--- config.mk ---
export PLATFORM = ihp-sg13g2
export DESIGN_NAME = counter_burst_arbiter
export DESIGN_NICKNAME = d
export VERILOG_FILES = /design/src/rtl/counter_burst_arbiter.sv
export SDC_FILE = /design/constraint.sdc
export NUM_CORES = 1
export LEC_CHECK = 0
export BUFFER_PORTS_ARGS = -buffer_cell sg13g2_buf_4
export CAP_MARGIN = 20
export CORE_AREA = 18 18 81 84
export DETAILED_ROUTE_END_ITERATION = 10
export DIE_AREA = 0 0 99 102
export SLEW_MARGIN = 20
export SYNTH_ARGS = -nofsm -noshare
export SYNTH_HDL_FRONTEND = slang
export SYNTH_SLANG_ARGS = --single-unit
--- constraint.sdc ---
create_clock -name clk -period 1.2 [get_ports clk]
set_clock_uncertainty 0.15 [all_clocks]
set_input_delay 0.24 -clock clk [delete_from_list [all_inputs] [get_ports clk]]
set_output_delay 0.24 -clock clk [all_outputs]
set_load 0.02 [all_outputs]
--- src/rtl/counter_burst_arbiter.sv ---
// rtl/counter_burst_arbiter.sv - round-robin burst scheduler sharing one saturating up/down counter
//
// Purpose:
//   Grants one of NREQ requesters at a time a counting burst of req_len steps on an
//   external up/down counter. Bursts stop at 0 / all-ones instead of wrapping. A clear
//   command is served ahead of any pending burst request.
//
// Ports:
//   clk       in   clock, all logic on posedge
//   rst       in   synchronous active-high reset
//   req       in   [NREQ]        level burst request per requester
//   req_up    in   [NREQ]        direction per requester (1 = up, 0 = down)
//   req_len   in   [NREQ*LEN_W]  burst length per requester, slice i = [i*LEN_W +: LEN_W]
//   clr_req   in   request to zero the counter
//   cnt_val   in   [WIDTH]       current counter value
//   cnt_mode  out  counter direction (holds last burst direction when idle)
//   cnt_en    out  counter step enable
//   cnt_rst   out  counter synchronous clear
//   gnt       out  [NREQ]        one-hot grant, high for the whole burst
//   done      out  [NREQ]        one-cycle completion pulse to the granted requester
//   done_sat  out  valid with done: burst stopped early on a boundary
//   clr_ack   out  one-cycle pulse, counter cleared on this edge
//   busy      out  scheduler not idle

module counter_burst_arbiter #(
    parameter int WIDTH = 10,
    parameter int NREQ  = 2,
    parameter int LEN_W = 4
) (
    input  logic                    clk,
    input  logic                    rst,
    input  logic [NREQ-1:0]         req,
    input  logic [NREQ-1:0]         req_up,
    input  logic [NREQ*LEN_W-1:0]   req_len,
    input  logic                    clr_req,
    input  logic [WIDTH-1:0]        cnt_val,
    output logic                    cnt_mode,
    output logic                    cnt_en,
    output logic                    cnt_rst,
    output logic [NREQ-1:0]         gnt,
    output logic [NREQ-1:0]         done,
    output logic                    done_sat,
    output logic                    clr_ack,
    output logic                    busy
);

    localparam int IDX_W = (NREQ > 1) ? $clog2(NREQ) : 1;

    typedef enum logic [1:0] {
        S_IDLE = 2'd0,
        S_CLR  = 2'd1,
        S_RUN  = 2'd2,
        S_DONE = 2'd3
    } state_t;

    state_t             state;
    state_t             state_nxt;
    logic [IDX_W-1:0]   rr_ptr;
    logic [IDX_W-1:0]   idx;
    logic               dir;
    logic               sat;
    logic [LEN_W-1:0]   rem;

    logic               pick_valid;
    logic [IDX_W-1:0]   pick_idx;
    logic               rem_zero;
    logic               blocked;

    // (base + off) mod NREQ, with base, off < NREQ
    function automatic logic [IDX_W-1:0] rr_add(input logic [IDX_W-1:0] base,
                                                input logic [IDX_W-1:0] off);
        logic [IDX_W:0] s;
        s = {1'b0, base} + {1'b0, off};
        if (s >= (IDX_W+1)'(NREQ)) begin
            s = s - (IDX_W+1)'(NREQ);
        end
        return s[IDX_W-1:0];
    endfunction

    // Round-robin pick: scan offsets from the far end so the smallest offset
    // from rr_ptr that has a request is the one left standing.
    always_comb begin
        pick_valid = 1'b0;
        pick_idx   = rr_ptr;
        for (int k = NREQ - 1; k >= 0; k--) begin
            if (req[rr_add(rr_ptr, IDX_W'(k))]) begin
                pick_valid = 1'b1;
                pick_idx   = rr_add(rr_ptr, IDX_W'(k));
            end
        end
    end

    assign rem_zero = (rem == '0);
    // Stepping further in the current direction would wrap the counter.
    assign blocked  = dir ? (cnt_val == {WIDTH{1'b1}}) : (cnt_val == '0);

    // State register and burst context
    always_ff @(posedge clk) begin
        if (rst) begin
            state  <= S_IDLE;
            rr_ptr <= '0;
            idx    <= '0;
            dir    <= 1'b0;
            sat    <= 1'b0;
            rem    <= '0;
        end else begin
            state <= state_nxt;
            case (state)
                S_IDLE: begin
                    if (!clr_req && pick_valid) begin
                        idx <= pick_idx;
                        dir <= req_up[pick_idx];
                        rem <= req_len[int'(pick_idx)*LEN_W +: LEN_W];
                        sat <= 1'b0;
                    end
                end
                S_RUN: begin
                    if (!rem_zero && !blocked) begin
                        rem <= rem - 1'b1;
                    end else begin
                        // Leaving RUN with steps left means a boundary stopped us.
                        sat <= !rem_zero;
                    end
                end
                S_DONE: begin
                    rr_ptr <= rr_add(idx, IDX_W'(1));
                end
                default: ;
            endcase
        end
    end

    // Next-state logic
    always_comb begin
        state_nxt = state;
        case (state)
            S_IDLE: begin
                if (clr_req) begin
                    state_nxt = S_CLR;
                end else if (pick_valid) begin
                    state_nxt = S_RUN;
                end
            end
            S_CLR:  state_nxt = S_IDLE;
            S_RUN: begin
                if (rem_zero || blocked) begin
                    state_nxt = S_DONE;
                end
            end
            S_DONE: state_nxt = S_IDLE;
            default: state_nxt = S_IDLE;
        endcase
    end

    // Output logic
    always_comb begin
        gnt  = '0;
        done = '0;
        for (int i = 0; i < NREQ; i++) begin
            gnt[i]  = (state == S_RUN)  && (idx == IDX_W'(i));
            done[i] = (state == S_DONE) && (idx == IDX_W'(i));
        end
        cnt_mode = dir;
        // Gated by rst so enable and clear are never asserted together.
        cnt_en   = (state == S_RUN) && !rem_zero && !blocked && !rst;
        cnt_rst  = rst || (state == S_CLR);
        clr_ack  = (state == S_CLR);
        done_sat = (state == S_DONE) && sat;
        busy     = (state != S_IDLE);
    end

    a_en_rst_excl: assert property (@(posedge clk) !(cnt_en && cnt_rst));
    a_gnt_onehot:  assert property (@(posedge clk) $onehot0(gnt));
    a_done_onehot: assert property (@(posedge clk) $onehot0(done));

endmodule

## Yosys cells after proc, flatten, opt, wreduce, memory -nomap -nowiden

Cells that the tools add are included.

- Add/subtract/negate cells: 6
- $lt $le $gt $ge: 6
- Equal/unequal tests: 9
- Shift-type cells: 1
- Multiplexer cells: 24
- Bitwise logic cells: 1
- Reductions and logical operators: 26

Operator list:

| kind | count |
|---|---|
| $mux W1 | 16 |
| $eq A10 B10 Y1 const B | 1 |
| $logic_and A1 B1 Y1 | 10 |
| $logic_not A10 Y1 | 1 |
| $mux W4 | 2 |
| $ne A2 B2 Y1 const B | 4 |
| $pmux W4 S2 | 1 |
| $shiftx A8 B4 Y4 | 1 |
| $lt A1 B2 Y1 const B | 3 |
| $mux W2 | 3 |
| $pmux W2 S3 | 1 |
| $reduce_and A3 Y1 | 2 |
| $add A1 B1 Y2 const B | 2 |
| $eq A2 B2 Y1 const B | 2 |
| $ge A2 B2 Y1 const B | 2 |
| $logic_not A1 Y1 | 4 |
| $logic_not A4 Y1 | 1 |
| $reduce_and A2 Y1 | 2 |
| $reduce_bool A2 Y1 | 2 |
| $sub A4 B1 Y4 const B | 1 |
| $ne A3 B3 Y1 const B | 1 |
| $sub A1 B1 Y1 const B | 3 |
| $eq A2 B1 Y1 const B | 1 |
| $ge A1 B2 Y1 const B | 1 |
| 5 further kinds | 6 |

- Register bits after elaboration: 10
- Input port bits: 25
- Output and inout bits: 10

## Longest topological paths before layout

Gate-level depths: netlist (run 1).

- Depth in word-level cells: 10
- Mapped depth: 6

## Least setup slack after synthesis (run 1)

No wires, ideal clock.

- Kind: reg2out
- From: register state[1]
- To: output cnt_en
- Arrival time: 0.819 ns
- Data required time: 0.810 ns
- Setup slack: -0.009 ns
- Stages on the path, launching flop included: 5
- Cells stage by stage: dfrbpq_1 > nor2b_2 > o21ai_1 > nor3_2 > nor2b_1

- Longest elaborated chain between the ends: 4

Ends and longest elaborated chain:

| what | RTL line | RTL |
|---|---|---|
| from (decl) | 56 | `state_t state;` |
| from (signal assigned) | 107 | `state <= state_nxt;` |
| $eq A2 B2 Y1 | 165 | `cnt_en = (state == S_RUN) && !rem_zero && !blocked && !rst;` |
| $logic_and A1 B1 Y1 (3 in series) | 165 |  |
| to (decl) | 38 | `output logic cnt_en,` |

Every way passes these cells.

## Worst setup path after layout (run 1)

- From: register rem[1]
- To: output cnt_en

- Longest elaborated chain between the ends: 5

Ends and longest elaborated chain:

| what | RTL line | RTL |
|---|---|---|
| from (decl) | 62 | `logic [LEN_W-1:0] rem;` |
| from (signal assigned) | 113 | `rem <= req_len[int'(pick_idx)*LEN_W +: LEN_W];` |
| from (signal assigned) | 119 | `rem <= rem - 1'b1;` |
| $logic_not A4 Y1 | 93 | `assign rem_zero = (rem == '0);` |
| $logic_not A1 Y1 | 165 |  |
| $logic_and A1 B1 Y1 (3 in series) | 165 |  |

Every way passes these cells.

==> run_results.csv, run 1 <==
group,metric,value,unit
sta,fin_setup_tns,-0.2655,ns
detailed_routing,dr.pass1.iters,4,
placed_design,port_buffers,34,
detailed_routing,routed-wl-metal4,23,um
run,drv_cap,0,
floorplan,dieArea,10100,um^2
global_route,antenna_found_initial,0,
min_path,holdCritPathClass,"in2reg",
power_and_ir_drop,p_total,885.2,uW
yosys,netlist_area,1330,um^2
global_route,grt_pass1_vias,861,
setup_path,reg2reg_depth,7,
placed_design,place_area,2001,um^2
final_layout,nets,187,
yosys,yosysWarnings,1,
status,violations,"negative setup slack",
setup_path,critPathCaptureType,"output pin",
yosys,synth_top_area_share,36.83,%
clocking,cts-buffers-inserted,3,
sta,max_slew_margin,92.32,%
yosys,synth_cell_types,27,
power_and_ir_drop,p_leak,128.8,nW
global_route,grt_pass1_wl,5025,um
detailed_routing,highest_layer,"Metal4",
yosys,avgSynthCellArea,14.46,um^2
power_and_ir_drop,peakVddDrop,2837,uV
sta,fmax,794.7,MHz
final_layout,post-route-util,53.98,%
sta,drv_fanout,0,
detailed_routing,routedWlPerCell,19.61,um
power_and_ir_drop,p_per_area,408.9,nW/um^2
floorplan,tapcell.inserted,0,
clocking,clk-insertion-delay-late,0.16,ns
detailed_routing,wl_metal2,1788,um
placed_design,dp_cells,150,
floorplan,start_util,33.17,%
clocking,cts_sinks,10,
clocking,cts.path.max_buffers,2,
clocking,cts_tree,"done",
yosys,synth_largest_area_cell,"dfrbpq_1",
status,status,"complete, but fails checks",
clocking,clockRootBuffer,"buf_2",
sta,fin_crit,1.258,ns
final_layout,fin_cells,160,
sta,finalSetupViolCount,6,
floorplan,die_h,102,um
final_layout,synthToLayoutAreaGrowth,62.76,%
yosys,syn_inst,92,
final_layout,fillers,244,
min_path,hold_depth,2,
setup_path,worstPathArrival,0.87,ns
setup_path,timing.reg2reg.setup_slack,-0.05,ns
floorplan,pin_count,35,
sta,hold_viol,0,
setup_path,crit_path_end,"cnt_en",
final_layout,final_cell_area,2165,um^2
final_layout,drive_above_1_share,37.50,%
yosys,synth_ff_type,"dfrbpq_1",
floorplan,rows,17,
detailed_routing,final_antenna_net_count,0,
placed_design,routabilityCongestion,0.4969,
floorplan,coreArea,4010,um^2
floorplan,dieWidth,99,um
setup_path,rr_endpoint,"rem[1]$_SDFFE_PP0P_",
yosys,ys_ff_latch,10,
detailed_routing,drt_iter0_drc,25,
global_route,track_usage,4.495,%
detailed_routing,via_per_inst,5.006,
yosys,yosysSeqAreaShare,36.83,%
final_layout,antenna_cells,0,
setup_path,worstSetupPathType,"reg2out",
detailed_routing,drcViolationCount,0,
sta,worst_slew_pin_slew,0.1925,ns
clocking,htree_levels,1,
setup_path,critical_path_peak_fanout,2,
sta,grt_setup_unrepaired,"true",
setup_path,critPathLaunch,"rem[1]$_SDFFE_PP0P_",
setup_path,worstSetupStartpointType,"flip-flop",
setup_path,worstReg2RegStart,"rem[1]$_SDFFE_PP0P_",
placed_design,dp_hpwl,2600,um
sta,period_share,104.9,%
setup_path,cp.required,0.81,ns
yosys,yosys.cell_count.top_type,"inv_1",
yosys,synth_commonest_cells,"11 x inv_1, 10 x dfrbpq_1, 9 x mux2_1",
sta,fin_ws,-0.05831,ns
detailed_routing,wl,3138,um
detailed_routing,dr_total_vias,801,
global_route,overflow,0,
yosys,ys_top_cells_by_area,"dfrbpq_1 37%, mux2_1 12%, a21oi_1 5.5%",
clocking,path_clk_slew,0.05,ns
sta,slew_violations,0,
global_route,grt_max_degree,8,
detailed_routing,wl_metal3,1326,um
## critical path: stages (launching register included)
cell and delay [ns]:
dfrbpq_2 0.19, or3_1 0.16, o21ai_1 0.14, nor3_2 0.06, nor2b_2 0.09, buf_4 0.08
## state kept, by name, indices dropped and copies added (netlist names)
name      flops
sat           1
cnt_mode      1
state         2
rem           4
idx           1
rr_ptr        1
## per-layer routing
metal,GRT usage (%),vias to the layer above
Metal3,6.986,4
Metal1,-,449
Metal4,0,0
Metal2,11.42,348
Metal5,0,-
## cells by family (layout without fill, tap and decap cells)
group | count (synthesis) | count (layout) | synth area share (%)
AO/OA/AOI/OAI | 19 | 19 | 14.46
XOR/XNOR | 2 | 2 | 2.183
buffers and inverters | 13 | 72 | 5.730
flip-flops | 10 | 10 | 36.83
multiplexers | 9 | 9 | 12.28
other | 1 | 10 | 0.5457
AND/OR/NAND/NOR | 38 | 38 | 27.97
## report_power, final
part | internal, mW | total, mW | switching (mW)
logic | 0.159 | 0.269 | 0.110
clock network | 0.0497 | 0.115 | 0.0652
registers | 0.489 | 0.501 | 0.0119
total | 0.698 | 0.885 | 0.187
## how the worst min path moves through the flow
stage,slack [ns],endpoint,startpoint
after floorplan,0.14,sat$_SDFFE_PP0P_,sat$_SDFFE_PP0P_
after global placement,0.15,rr_ptr$_SDFFE_PP0P_,rr_ptr$_SDFFE_PP0P_
after detailed placement,0.15,rr_ptr$_SDFFE_PP0P_,rr_ptr$_SDFFE_PP0P_
after CTS,0.08,sat$_SDFFE_PP0P_,rst
after global routing,0.09,sat$_SDFFE_PP0P_,rst
final,0.08,sat$_SDFFE_PP0P_,rst
## cells in the final DEF (no fill, tap or decap), types with 4 or more instances in the layout
cell / instances
dfrbpq_2: 5
buf_1: 18
buf_4: 35
nor2_1: 4
mux2_1: 9
nor2b_1: 6
a21oi_1: 8
tiehi: 10
inv_1: 11
a21o_1: 4
o21ai_1: 6
dfrbpq_1: 5
buf_2: 6
## final cells by class
class                      instances  area (um^2)  area share, %
sequential                        10        499.0          23.05
timing repair buffer              58        713.1          32.94
tie                               10        72.58          3.353
inverter                          11        59.88          2.766
clock buffer                       3        27.22          1.257
multi-input combinational         68        792.9          36.63
## through the flow
| step | worst slack (ns) | hold slack, ns |
|---|---|---|
| 2_1_floorplan | 0.03143 | 0.1357 |
| 3_3_place_gp | -0.06333 | 0.1475 |
| 3_5_place_dp | -0.06241 | 0.1517 |
| 4_1_cts | -0.08250 | 0.07787 |
| 5_1_grt | -0.1270 | 0.08530 |
| 6_report | -0.05831 | 0.08361 |
## timing repair
action                                  CTS  global route
hold buffers                              0             0
setup buffers                             3             4
pin swaps                                 6             5
resized for setup                         9             9
endpoints found under the setup margin    6            11
Note: power is estimated with default switching activity, not from simulation.
==> run 2, diff against run 1 <==
--- a/config.mk
+++ b/config.mk
@@ -10,6 +10,8 @@
 export CORE_AREA = 18 18 81 84
 export DETAILED_ROUTE_END_ITERATION = 10
 export DIE_AREA = 0 0 99 102
+export MAX_ROUTING_LAYER = Metal4
+export SKIP_LAST_GASP = 1
 export SLEW_MARGIN = 20
 export SYNTH_ARGS = -nofsm -noshare
 export SYNTH_HDL_FRONTEND = slang
==> run_results.csv, run 2 (same netlist as run 1, synthesis figures left out) <==
group,metric,value,unit
status,status,"complete, but fails checks",
status,violations,"negative setup slack",
setup_path,worstSetupPathType,"reg2out",
detailed_routing,dr.pass1.iters,4,
setup_path,critical_path_peak_fanout,2,
sta,drv_fanout,0,
final_layout,fillers,246,
detailed_routing,drcViolationCount,0,
min_path,worst_hold_path.endpoint,"sat$_SDFFE_PP0P_",
setup_path,rr_endpoint,"rem[1]$_SDFFE_PP0P_",
final_layout,drive_above_1_share,36.25,%
setup_path,critPathMaxStageDelay,0.19,ns
setup_path,critPathCaptureType,"output pin",
floorplan,dieArea,10100,um^2
sta,hold_ws,0.08138,ns
power_and_ir_drop,p_leak,129.0,nW
run,drv_cap,0,
power_and_ir_drop,p_per_area,410.3,nW/um^2
sta,fin_ws,-0.06086,ns
floorplan,dieWidth,99,um
final_layout,largest_reg_flops,4,
placed_design,dp_hpwl,2600,um
clocking,cts-buffers-inserted,3,
min_path,min_from,"rst",
power_and_ir_drop,peakVddDrop,2886,uV
clocking,clk-insertion-delay-late,0.16,ns
clocking,path_clk_slew,0.05,ns
clocking,clockRootBuffer,"buf_2",
detailed_routing,wl,3109,um
global_route,grt_pass1_wl,5047,um
sta,slew_violations,0,
global_route,grt_most_used_layer,"Metal2",
clocking,cts_sinks,10,
sta,grt_setup_unrepaired,"true",
clocking,cts.path.max_buffers,2,
global_route,overflow,0,
global_route,gr-usage-metal3,6.986,%
sta,worst_slew_pin_slew,0.1913,ns
final_layout,fin_cells,160,
sta,fmax,793.1,MHz
global_route,grt_use_metal2,11.42,%
global_route,metal4_usage,0,%
final_layout,top_regs,"rem (4), state (2)",
detailed_routing,drt_iter0_drc,33,
sta,finalSetupViolCount,6,
setup_path,path_delay_family,"simple AND/OR/NAND/NOR gates",
sta,fin_crit,1.261,ns
min_path,holdCritPathClass,"in2reg",
detailed_routing,final_antenna_net_count,0,
floorplan,start_util,33.17,%
global_route,antenna_found_initial,0,
placed_design,port_buffers,34,
final_layout,nets,187,
detailed_routing,routedWlPerCell,19.43,um
final_layout,final_common_cell,"buf_4",
floorplan,coreArea,4010,um^2
global_route,grt_pass1_vias,867,
setup_path,worstSetupStartpointType,"flip-flop",
setup_path,timing.critical_path.buf_inv,1,
placed_design,dp_cells,150,
sta,max_slew_margin,92.37,%
sta,hold_viol,0,
setup_path,timing.reg2reg.setup_slack,-0.04,ns
detailed_routing,dr_total_vias,796,
clocking,cts_tree,"done",
floorplan,tapcell.inserted,0,
global_route,grt_max_degree,8,
final_layout,antenna_cells,0,
min_path,hold_depth,2,
clocking,htree_levels,1,
setup_path,reg2reg_depth,7,
placed_design,routabilityCongestion,0.6224,
sta,period_share,105.1,%
sta,fin_setup_tns,-0.2362,ns
global_route,track_usage,6.206,%
setup_path,worstPathCellList,"or3_1 -> o21ai_1 -> nor3_2 -> nor2b_2 -> buf_4",
floorplan,rows,17,
final_layout,post-route-util,53.67,%
floorplan,pin_count,35,
detailed_routing,via_per_inst,4.975,
setup_path,cp.required,0.81,ns
setup_path,cp_slowest_cell,"dfrbpq_2",
floorplan,die_h,102,um
final_layout,final_cell_mix,"35 x buf_4, 19 x buf_1, 11 x inv_1",
final_layout,largest_register,"rem",
setup_path,worstReg2RegStart,"rem[1]$_SDFFE_PP0P_",
final_layout,synthToLayoutAreaGrowth,61.80,%
setup_path,worstPathArrival,0.87,ns
## run 2: worst max path at each step
stage	startpoint	endpoint	cells after the start
2_1_floorplan	state[1]$_SDFFE_PP0P_	cnt_en	4
3_3_place_gp	cnt_val[1]	rem[2]$_SDFFE_PP0P_	6
3_5_place_dp	cnt_val[1]	rem[1]$_SDFFE_PP0P_	6
4_1_cts	rem[0]$_SDFFE_PP0P_	cnt_en	5
5_1_grt	rem[1]$_SDFFE_PP0P_	cnt_en	5
6_report	rem[1]$_SDFFE_PP0P_	cnt_en	5
## run 2: timing repair
item,CTS,global route
resized for setup,9,7
setup endpoints to repair,6,11
hold buffers,0,0
pin swaps,5,5
setup buffers,3,4
## run 2: routing by layer
layer,routed length [um],vias up
Metal5,0,-
Metal4,17,0
Metal3,1315,4
Metal2,1777,344
Metal1,-,448
## run 2: power breakdown
part	switching (mW)	internal, mW	total [mW]
Sequential	0.0119	0.489	0.501
Combinational	0.109	0.158	0.267
Clock	0.0655	0.0497	0.115
Total	0.186	0.697	0.883
## run 2: per-stage QoR
stage / instance area (um^2) / total power [mW] / setup WS [ns]
2_1_floorplan: 1399 / 0.6338 / 0.03143
3_3_place_gp: 2001 / 0.7422 / -0.06333
3_5_place_dp: 2001 / 0.7439 / -0.06241
4_1_cts: 2094 / 0.8747 / -0.08250
5_1_grt: 2152 / 0.9260 / -0.1270
6_report: 2152 / 0.8829 / -0.06086
## run 2: cell type report
type	count	area, um^2	share of cell area [%]
Clock buffer	3	27.22	1.265
Inverter	11	59.88	2.782
Multi-Input combinational cell	68	782.0	36.34
Sequential cell	10	499.0	23.19
Tie cell	10	72.58	3.373
Timing Repair Buffer	58	711.2	33.05
